File: src/rtl/wb_host_pkg.sv
// Shared types and default constants for the Wishbone host master.
package wb_host_pkg;

  localparam int ADR_W_DEF       = 8;
  localparam int DAT_W_DEF       = 32;
  localparam int TIMEOUT_CYC_DEF = 255;

  typedef enum logic [1:0] {
    ST_IDLE = 2'd0,
    ST_BUS  = 2'd1,
    ST_RESP = 2'd2
  } state_e;

endpackage

File: src/rtl/wb_timeout_cnt.sv
// Bus watchdog: counts BUS cycles without ACK and flags the cycle in which
// the count would reach TIMEOUT_CYC, so the abort lands on that cycle's edge.
module wb_timeout_cnt #(
  parameter int TIMEOUT_CYC = 255
) (
  input  logic CLK_I,
  input  logic RST_N_I,
  input  logic clear,
  input  logic enable,
  output logic expired
);

  logic [15:0] cnt;

  // Clear on BUS entry, count every stalled BUS cycle.
  always_ff @(posedge CLK_I or negedge RST_N_I) begin
    if (!RST_N_I)    cnt <= '0;
    else if (clear)  cnt <= '0;
    else if (enable) cnt <= cnt + 16'd1;
  end

  assign expired = enable && (cnt == 16'(TIMEOUT_CYC - 1));

endmodule

File: src/rtl/wb_host_master.sv
// Host-command to Wishbone classic master. One command in flight; the
// response is held until the host consumes it.
// Optional bus watchdog: define WB_HOST_MASTER_TIMEOUT_EN to abort stalled
// cycles after TIMEOUT_CYC BUS cycles with RSP_ERR=1.
module wb_host_master
  import wb_host_pkg::*;
#(
  parameter int ADR_W       = ADR_W_DEF,
  parameter int DAT_W       = DAT_W_DEF,
  parameter int TIMEOUT_CYC = TIMEOUT_CYC_DEF
) (
  input  logic             CLK_I,
  input  logic             RST_N_I,
  input  logic             HOST_REQ,
  input  logic             HOST_WE,
  input  logic [ADR_W-1:0] HOST_ADR,
  input  logic [DAT_W-1:0] HOST_WDAT,
  output logic             HOST_RDY,
  output logic             RSP_VALID,
  output logic [DAT_W-1:0] RSP_DAT,
  output logic             RSP_ERR,
  output logic             RSP_TGD,
  input  logic             RSP_ACK,
  output logic             CYC_O,
  output logic             STB_O,
  output logic             WE_O,
  output logic [ADR_W-1:0] ADR_O,
  output logic [DAT_W-1:0] DAT_O,
  input  logic [DAT_W-1:0] DAT_I,
  input  logic             ACK_I,
  input  logic             TGD_I
);

  if (TIMEOUT_CYC < 1 || TIMEOUT_CYC > 65535) begin : g_bad_timeout
    $error("TIMEOUT_CYC out of range 1..65535");
  end

  state_e state, state_n;
  logic   accept, bus_ack, bus_expired;

  assign accept  = HOST_REQ && HOST_RDY;
  assign bus_ack = (state == ST_BUS) && ACK_I;

`ifdef WB_HOST_MASTER_TIMEOUT_EN
  logic rsp_err_q;

  wb_timeout_cnt #(.TIMEOUT_CYC(TIMEOUT_CYC)) u_timeout (
    .CLK_I   (CLK_I),
    .RST_N_I (RST_N_I),
    .clear   (accept),
    .enable  ((state == ST_BUS) && !ACK_I),
    .expired (bus_expired)
  );

  // Error flag: set on watchdog abort, cleared on a normal ACK (ACK wins).
  always_ff @(posedge CLK_I or negedge RST_N_I) begin
    if (!RST_N_I)         rsp_err_q <= 1'b0;
    else if (bus_ack)     rsp_err_q <= 1'b0;
    else if (bus_expired) rsp_err_q <= 1'b1;
  end

  assign RSP_ERR = rsp_err_q;
`else
  assign bus_expired = 1'b0;
  assign RSP_ERR     = 1'b0;
`endif

  // State register; async reset discards any in-flight command.
  always_ff @(posedge CLK_I or negedge RST_N_I) begin
    if (!RST_N_I) state <= ST_IDLE;
    else          state <= state_n;
  end

  // Next-state: ACK_I only matters in BUS, HOST_REQ only in IDLE.
  always_comb begin
    state_n = state;
    case (state)
      ST_IDLE: if (HOST_REQ)               state_n = ST_BUS;
      ST_BUS:  if (ACK_I || bus_expired)   state_n = ST_RESP;
      ST_RESP: if (RSP_ACK)                state_n = ST_IDLE;
      default:                             state_n = ST_IDLE;
    endcase
  end

  // Handshake/strobe outputs decoded straight from state so reset drops them at once.
  always_comb begin
    HOST_RDY  = (state == ST_IDLE);
    CYC_O     = (state == ST_BUS);
    STB_O     = (state == ST_BUS);
    RSP_VALID = (state == ST_RESP);
  end

  // Command capture on acceptance; held constant through BUS.
  always_ff @(posedge CLK_I or negedge RST_N_I) begin
    if (!RST_N_I) begin
      WE_O  <= 1'b0;
      ADR_O <= '0;
      DAT_O <= '0;
    end else if (accept) begin
      WE_O  <= HOST_WE;
      ADR_O <= HOST_ADR;
      DAT_O <= HOST_WDAT;
    end
  end

  // Response capture on termination; writes and aborts return zero data.
  always_ff @(posedge CLK_I or negedge RST_N_I) begin
    if (!RST_N_I) begin
      RSP_DAT <= '0;
      RSP_TGD <= 1'b0;
    end else if (bus_ack) begin
      RSP_DAT <= WE_O ? '0 : DAT_I;
      RSP_TGD <= TGD_I;
    end else if (bus_expired) begin
      RSP_DAT <= '0;
      RSP_TGD <= 1'b0;
    end
  end

endmodule

File: config.mk
export PLATFORM = asap7
export DESIGN_NAME = wb_host_master
export DESIGN_NICKNAME = d
export VERILOG_FILES = /design/src/rtl/wb_host_pkg.sv /design/src/rtl/wb_timeout_cnt.sv /design/src/rtl/wb_host_master.sv
export SDC_FILE = /design/constraint.sdc
export NUM_CORES = 1
export LEC_CHECK = 0
export ABC_AREA = 1
export BUFFER_PORTS_ARGS = -buffer_cell BUFx2_ASAP7_75t_R
export CAP_MARGIN = 0
export CORE_MARGIN = 1
export CORE_UTILIZATION = 45
export CORNER = WC
export CTS_CLUSTER_DIAMETER = 40
export DETAILED_ROUTE_END_ITERATION = 10
export PLACE_DENSITY = 0.77
export SYNTH_ARGS = -nofsm -noshare
export SYNTH_HDL_FRONTEND = slang
export SYNTH_SLANG_ARGS = --single-unit
export TNS_END_PERCENT = 5
File: constraint.sdc
# times in ps, capacitances in fF
create_clock -name CLK_I -period 560 [get_ports CLK_I]
set_input_delay 140 -clock CLK_I [delete_from_list [all_inputs] [get_ports CLK_I]]
set_output_delay 140 -clock CLK_I [all_outputs]
set_load 2 [all_outputs]
==> results of run 1 <==
==> cell families (layout without fill, tap and decap cells) <==
| family | after synthesis | after routing | share of synthesized area |
|---|---|---|---|
| other | 2 | 77 | 0.00139 |
| buffers and inverters | 151 | 301 | 0.138 |
| AND/OR/NAND/NOR | 103 | 103 | 0.188 |
| AO/OA/AOI/OAI | 117 | 117 | 0.217 |
| flip-flops | 76 | 76 | 0.456 |
==> per-layer routing <==
| layer | global-route usage | routed length, um |
|---|---|---|
| M2 | 0.192 | 489 |
| M3 | 0.150 | 571 |
| M4 | 0.0431 | 164 |
| M5 | 0.0428 | 80 |
| M6 | 0 | 0 |
| M7 | 0 | 0 |
==> placed cells by master (no fill, tap or decap) <==
master and count:
AND2x2 32, BUFx10 3, BUFx2 157, BUFx3 4
BUFx4 9, BUFx6f 3, BUFx8 3, DFFASRHQNx1 76
INVx1 118, INVx2 1, INVx3 2, INVx4 1
NAND2x1 29, NAND2x2 7, NAND3x1 33, NOR2x1 1
NOR2x2 1, OAI21x1 116, OAI22x1 1, TIEHIx1 76
TIELOx1 1
==> final timing paths <==
check                          from          end  cells after the start
min                         RSP_ACK     state[1]                      2
max reg2reg                state[1]   RSP_DAT[4]                      5
max                        state[1]        CYC_O                      3
min reg2reg                DAT_O[4]     DAT_O[4]                      3
min in group asynchronous   RST_N_I  RSP_DAT[17]                      1
max in group asynchronous   RST_N_I     DAT_O[4]                      2
==> state kept, by name, summed over array words and instances, names as in the netlist <==
register,cells
ADR_O,8
state,2
RSP_DAT,32
DAT_O,32
WE_O,1
RSP_TGD,1
==> power by group through the flow <==
stage	Clock [mW]	Combinational, mW	Sequential, mW
global placement	0	0.401	0.235
finish	0.0978	0.403	0.232
CTS	0.0987	0.407	0.233
detailed placement	0	0.406	0.236
global route	0.103	0.426	0.235
floorplan	0	0.320	0.234
==> final cells by class <==
type / count / area [um2]
clock inverter: 1 / 0.0875
fill: 727 / 56.7
sequential: 76 / 28.8
inverter: 121 / 5.37
multi-input combinational: 220 / 25.6
tie: 77 / 3.37
clock buffer: 15 / 2.06
timing repair buffer: 164 / 12.2
tap: 86 / 2.51
==> through the flow <==
stage                      util  hold WS [ps]
after CTS                 0.585          53.0
after global routing      0.585          47.6
final                     0.585          55.8
after detailed placement  0.570          96.0
after global placement    0.570          94.8
after floorplan               -           106
==> flow_metrics.py, run 1 <==
metrics = {
    "grt": {
        "grt_max_degree": 42,
        "grt_pass1_wl_um": 2110,
        "grt_pass1_vias": 4333,
        "grt_overflow": 0,
        "grt_usage": 0.0859,
    },
    "worst_setup_path": {
        "critPathLaunchType": "register",
        "cp.required_ps": 420,
        "worst_path_largest_cell_delay_ps": 128,
        "crit_chain": "INVx1 > NOR2x2 > BUFx2",
        "cp.arrival_ps": 388,
        "critPathCaptureType": "output port",
        "r2r_slack_ps": 103,
        "slowest_stage": "DFFASRHQNx1",
        "crit_fanout": 12,
        "critical-path-top-delay-family": "flip-flops",
        "path_class": "reg2out",
        "cp_num_buf_inv": 2,
    },
    "placed_design": {
        "io_buffers": 156,
        "place_inst": 744,
        "placedInstanceArea_um2": 77.8,
        "dp_hpwl_um": 967,
        "place_congestion": 0.562,
        "dp_slack_ps": 110,
    },
    "sta": {
        "setup_viol": 0,
        "finClkSkew_ps": 6.69,
        "fmax_mhz": 1890,
        "fin_setup_tns_ps": 0,
        "worst_slack_ps": 31.8,
        "slew_headroom": 0.210,
        "hold_viol": 0,
        "finalMaxSlewViolations": 0,
        "grt_setup_unrepaired": "false",
        "fin_crit_ps": 528,
        "tightest_slew_ps": 253,
        "post-route-period-util": 0.943,
    },
    "routing": {
        "detail_route.wl_per_cell_um": 1.72,
        "dr.pass1.iters": 3,
        "postRouteAntennaNets": 0,
        "vias": 4512,
        "via_per_inst": 5.94,
        "routed_wl_um": 1310,
        "dr.first_iter.drc_count": 73,
        "drc": 0,
    },
    "clocking": {
        "cts_buffers": 9,
        "hold_buffers": 0,
        "cts_sinks": 76,
        "clock_path_buffers": 2,
        "cts_tree": "built",
        "cts_resized": 0,
        "clockRootBuffer": "BUFx4",
        "clk_latency_ps": 93,
        "path_clk_slew_ps": 36,
        "htreeDepth": 3,
        "postCtsSetupBuffers": 0,
    },
    "pwr": {
        "leakage_nw": 679,
        "p_seq_frac": 0.317,
        "pwr_density_cell_nw_per_um2": 9160,
        "irDropWorstVdd_uv": 3030,
        "power.total_mw": 0.732,
        "pwr-share-clk": 0.134,
        "p_int_mw": 0.415,
        "p_sw_frac": 0.433,
        "p_sw_mw": 0.317,
        "power.share.combinational": 0.550,
    },
    "yosys": {
        "syn_inst": 449,
        "synth-seq-cells": 76,
        "ys_top_cells_by_area": "DFFASRHQNx1, OAI21x1, NAND3x1",
        "ys_types": 17,
        "synth_most_common_cell": "INVx1",
        "syn_avg_cell_area_um2": 0.141,
        "synth_seq_area_share": 0.456,
        "synth_top_area_share": 0.456,
        "ys_top_cells_by_count": "INVx1, OAI21x1, DFFASRHQNx1",
        "syn-cell-area_um2": 63.1,
        "async_flop_share": 1.00,
        "yosysTopAreaCell": "DFFASRHQNx1",
        "yosysWarnings": 1,
        "synthFlopType": "DFFASRHQNx1",
    },
    "floorplanning": {
        "initial_core_util": 0.462,
        "dieArea_um2": 192,
        "core_area_um2": 137,
        "ios": 158,
        "num_rows": 43,
        "die_h_um": 13.8,
        "die_x_um": 13.8,
    },
    "outcome": {
        "status": "finished clean",
    },
    "run": {
        "maxCapViolCount": 0,
    },
    "final_layout": {
        "final_area_um2": 80.0,
        "area_delta_synth_final_pct": 26.7,
        "num-nets-final": 748,
        "drive_gt1_frac": 0.331,
        "layout.cells.non_filler": 760,
        "antennaDiodeCount": 0,
    },
    "min_path": {
        "hp-class": "in2reg",
    },
}
(Power assumes the default switching activity.)
==> run 2, diff against run 1 <==
- CORE_UTILIZATION: 45 -> 40
- PLACE_DENSITY: 0.77 -> 0.71
==> run 2 against run 1 <==
Maximum frequency grew 9.3%. Critical path type unchanged. Routed wire length rose by 2.8%. Global-route usage down 0.52 points. Critical endpoint is now RSP_VALID. Sequential share of layout area grew 0.17 points.
==> flow_metrics.py, run 2 (same netlist as run 1, synthesis figures left out) <==
metrics = {
    "outcome": {
        "status": "finished clean",
    },
    "grt": {
        "grt_pass1_wl_um": 2190,
        "grt_overflow": 0,
        "grt_pass1_vias": 4467,
        "grt_usage": 0.0806,
        "grt_max_degree": 43,
    },
    "placed_design": {
        "io_buffers": 156,
        "dp_hpwl_um": 980,
        "place_congestion": 0.564,
    },
    "worst_setup_path": {
        "crit_fanout": 3,
        "path_class": "reg2out",
        "critPathLaunchType": "register",
        "critPathCaptureType": "output port",
        "cp.required_ps": 420,
        "cp.arrival_ps": 343,
    },
    "pwr": {
        "irDropWorstVdd_uv": 1910,
        "leakage_nw": 665,
        "pwr_density_cell_nw_per_um2": 8990,
        "power.total_mw": 0.716,
    },
    "final_layout": {
        "num-nets-final": 748,
        "antennaDiodeCount": 0,
        "nFillCells": 843,
        "final_common_cell": "BUFx2",
        "drive_gt1_frac": 0.331,
        "top_regs": "DAT_O (32), RSP_DAT (32), ADR_O (8)",
        "final_cell_mix": "BUFx2, INVx1, OAI21x1",
        "area_delta_synth_final_pct": 26.1,
    },
    "floorplanning": {
        "die_x_um": 14.6,
        "die_h_um": 14.6,
        "core_area_um2": 156,
        "dieArea_um2": 212,
        "initial_core_util": 0.406,
        "ios": 158,
        "num_rows": 46,
    },
    "routing": {
        "drc": 0,
        "dr.pass1.iters": 3,
        "detail_route.wl_per_cell_um": 1.75,
        "routed_wl_um": 1340,
        "dr.first_iter.drc_count": 116,
        "postRouteAntennaNets": 0,
        "via_per_inst": 5.87,
        "vias": 4500,
    },
    "clocking": {
        "htreeDepth": 3,
        "clk_latency_ps": 93,
        "cts_tree": "built",
        "clockRootBuffer": "BUFx4",
        "cts_sinks": 76,
        "path_clk_slew_ps": 37,
        "cts_resized": 0,
        "cts_buffers": 9,
        "clock_path_buffers": 2,
        "hold_buffers": 0,
        "postCtsSetupBuffers": 0,
    },
    "sta": {
        "post-route-period-util": 0.863,
        "setup_viol": 0,
        "finClkSkew_ps": 7.71,
        "fmax_mhz": 2070,
        "grt_setup_unrepaired": "false",
        "slew_headroom": 0.214,
        "fin_setup_tns_ps": 0,
        "hold_viol": 0,
        "finalMaxSlewViolations": 0,
        "tightest_slew_ps": 252,
        "fin_crit_ps": 483,
    },
    "run": {
        "maxCapViolCount": 0,
    },
    "min_path": {
        "hp-class": "in2reg",
    },
}
[run 2: cell types whose count changed in the layout (fill, tap and decap cells not counted)]
cell | previous run | this run
BUFx10 | 3 | 0
BUFx2 | 157 | 160
INVx4 | 1 | 0
BUFx3 | 4 | 5
BUFx6f | 3 | 1
BUFx5 | 0 | 2
BUFx8 | 3 | 2
INVx3 | 2 | 3
[run 2: power breakdown]
group	switching, mW	internal (mW)
clock network	0.0420	0.0379
registers	0.0193	0.212
logic	0.256	0.148
[run 2: worst max-delay path, stage by stage, from the launching register on]
cell and delay (ps):
DFFASRHQNx1 125, INVx1 51, NOR2x1 33, BUFx2 43
[run 2: through the flow]
stage	area [um2]	setup slack (ps)	utilization	hold slack [ps]	std cells
6_report	79.6	76.6	0.512	53.0	766
2_1_floorplan	66.4	126	-	106	524
3_3_place_gp	78.0	150	0.501	94.9	750
4_1_cts	79.6	67.5	0.512	51.4	766
5_1_grt	79.6	59.4	0.512	47.4	766
3_5_place_dp	78.0	142	0.501	95.0	750
[run 2: layout make-up]
cell class              instances  area (um2)  area share
clock inverters                 1      0.0729    0.000916
repair buffers                164        12.2       0.153
well taps                      92        2.68      0.0337
tie cells                      77        3.37      0.0423
flip-flops and latches         76        28.8       0.362
multi-input cells             220        25.6       0.321
clock buffers                  15        1.56      0.0196
inverters                     121        5.37      0.0674
[run 2: per-layer routing]
layer	GRT usage	wire, um	vias to the layer above	share of wire
M7	0	0	-	0
M6	0	0	0	0
M5	0.0321	68	0	0.051
M3	0.149	603	308	0.45
M2	0.175	485	2406	0.36
M4	0.0419	185	75	0.14
M1	-	-	1711	-
[run 2: worst paths after layout]
kind	from	end	slack [ps]	depth (start not counted)
setup / recovery	state[0]	RSP_VALID	77	3
hold / removal	RSP_ACK	state[1]	53	2
setup reg to reg	state[1]	RSP_DAT[7]	135	5
hold reg to reg	DAT_O[31]	DAT_O[31]	94	3
max in group asynchronous	RST_N_I	RSP_DAT[21]	331	2
min in group asynchronous	RST_N_I	RSP_DAT[3]	74	1
==> run 3, diff against run 2 <==
- CORE_UTILIZATION: 40 -> 57
- PLACE_DENSITY: 0.71 -> 0.93
==> run 3 against run 2 <==
Non-clock buffer count unchanged. Flip-flop and latch count unchanged. Die area down 26%. Sequential share of layout area up 0.20 points. Critical endpoint is now STB_O. Highest routed layer unchanged. Clock power about the same.
==> flow_metrics.py, run 3 (same netlist as run 1, synthesis figures left out) <==
metrics = {
    "floorplanning": {
        "die_h_um": 12.5,
        "num_rows": 38,
        "dieArea_um2": 157,
        "ios": 158,
        "die_x_um": 12.5,
        "core_area_um2": 107,
        "initial_core_util": 0.587,
    },
    "final_layout": {
        "layout.cells.non_filler": 750,
        "seq_area_um2": 28.8,
        "multi_input_area_um2": 25.6,
        "drive_gt1_frac": 0.331,
        "final_common_cell": "BUFx2",
        "antennaDiodeCount": 0,
        "nFillCells": 506,
        "area_delta_synth_final_pct": 25.4,
        "top_regs": "DAT_O (32), RSP_DAT (32), ADR_O (8)",
        "final_cell_mix": "BUFx2, INVx1, OAI21x1",
        "num-nets-final": 748,
    },
    "worst_setup_path": {
        "crit_fanout": 8,
        "startpoint": "state[1]",
        "critPathCaptureType": "output port",
        "path_class": "reg2out",
        "timing.rr.start": "state[1]",
        "critPathLaunchType": "register",
        "cp.required_ps": 420,
        "cp.arrival_ps": 375,
    },
    "clocking": {
        "cts_tree": "built",
        "cts_buffers": 9,
        "hold_buffers": 0,
        "clock_path_buffers": 2,
        "postCtsSetupBuffers": 0,
        "cts_resized": 0,
        "path_clk_slew_ps": 57,
        "clockRootBuffer": "BUFx2",
        "cts_sinks": 76,
        "htreeDepth": 3,
        "clk_latency_ps": 98,
    },
    "pwr": {
        "irDropWorstVdd_uv": 4290,
        "leakage_nw": 667,
        "pwr_density_cell_nw_per_um2": 9070,
    },
    "grt": {
        "grt_pass1_vias": 4541,
        "grt_pass1_wl_um": 2120,
        "grt_max_degree": 43,
        "grt_usage": 0.106,
        "grt_overflow": 0,
    },
    "routing": {
        "detail_route.wl_per_cell_um": 1.77,
        "postRouteAntennaNets": 0,
        "routed_wl_um": 1330,
        "via_per_inst": 6.04,
        "dr.first_iter.drc_count": 100,
        "dr.pass1.iters": 3,
        "vias": 4529,
        "drc": 0,
    },
    "placed_design": {
        "dp_slack_ps": 126,
        "place_inst": 734,
        "dp_hpwl_um": 1010,
        "place_congestion": 0.545,
        "io_buffers": 156,
    },
    "sta": {
        "fmax_mhz": 1940,
        "fin_setup_tns_ps": 0,
        "finalMaxSlewViolations": 0,
        "post-route-period-util": 0.920,
        "hold_viol": 0,
        "worst_slack_ps": 45.0,
        "slew_headroom": 0.209,
        "setup_viol": 0,
        "finClkSkew_ps": 10.3,
        "fin_crit_ps": 515,
        "tightest_slew_ps": 253,
        "grt_setup_unrepaired": "false",
    },
    "min_path": {
        "min_from": "RSP_ACK",
        "hp-class": "in2reg",
    },
    "outcome": {
        "status": "finished clean",
    },
    "run": {
        "maxCapViolCount": 0,
    },
}
-- run 3: changes by cell type in the layout (fill, tap and decap cells not counted) --
cell    change
BUFx4       -9
BUFx2       +6
BUFx10      +3
BUFx5       -2
BUFx3       +1
BUFx6f      +1
BUFx8       -1
INVx3       +1
-- run 3: final cells by class --
type / instances / share of cell area
Tie cell: 77 / 0.0425
Clock buffer: 14 / 0.0192
Timing Repair Buffer: 164 / 0.154
Inverter: 121 / 0.0678
Multi-Input combinational cell: 220 / 0.323
Tap cell: 76 / 0.0280
Clock inverter: 2 / 0.00184
Sequential cell: 76 / 0.364
-- run 3: path summary, 6_finish.rpt --
| kind | to | slack (ps) | depth (start not counted) |
|---|---|---|---|
| worst max-delay path | STB_O | 45 | 3 |
| worst min-delay path | state[1] | 43 | 2 |
| worst max register to register | RSP_DAT[7] | 115 | 5 |
| worst min register to register | DAT_O[11] | 95 | 3 |
| max in group asynchronous | ADR_O[0] | 340 | 2 |
| min in group asynchronous | RSP_DAT[21] | 64 | 1 |
-- run 3: routing by layer --
metal  part of all wire  GRT usage  vias to the layer above  routed length, um
M4                 0.15     0.0539                       79                204
M1                    -          -                     1711                  -
M5                0.057     0.0396                        0                 76
M6                    0          0                        0                  0
M3                 0.47      0.201                      335                623
M7                    0          0                        -                  0
M2                 0.32      0.234                     2404                420
-- run 3: power by group --
group	internal [mW]	switching (mW)	leakage, nW
logic	0.148	0.257	468
registers	0.212	0.0202	171
clock network	0.0374	0.0427	27.6
total	0.397	0.320	667
-- run 3: metrics by stage --
step                cell area, um2  hold slack (ps)  power (mW)   util
floorplan                     66.4              106       0.555      -
global placement              77.5             94.8       0.634  0.721
detailed placement            77.5             96.4       0.643  0.721
CTS                           79.2             40.5       0.721  0.737
global route                  79.2             35.5       0.748  0.737
finish                        79.2             42.9       0.718  0.737
-- run 3: worst max-delay path, stage by stage, from the launching register on --
cell and delay, ps:
DFFASRHQNx1 139, INVx1 42, NOR2x2 45, BUFx2 50
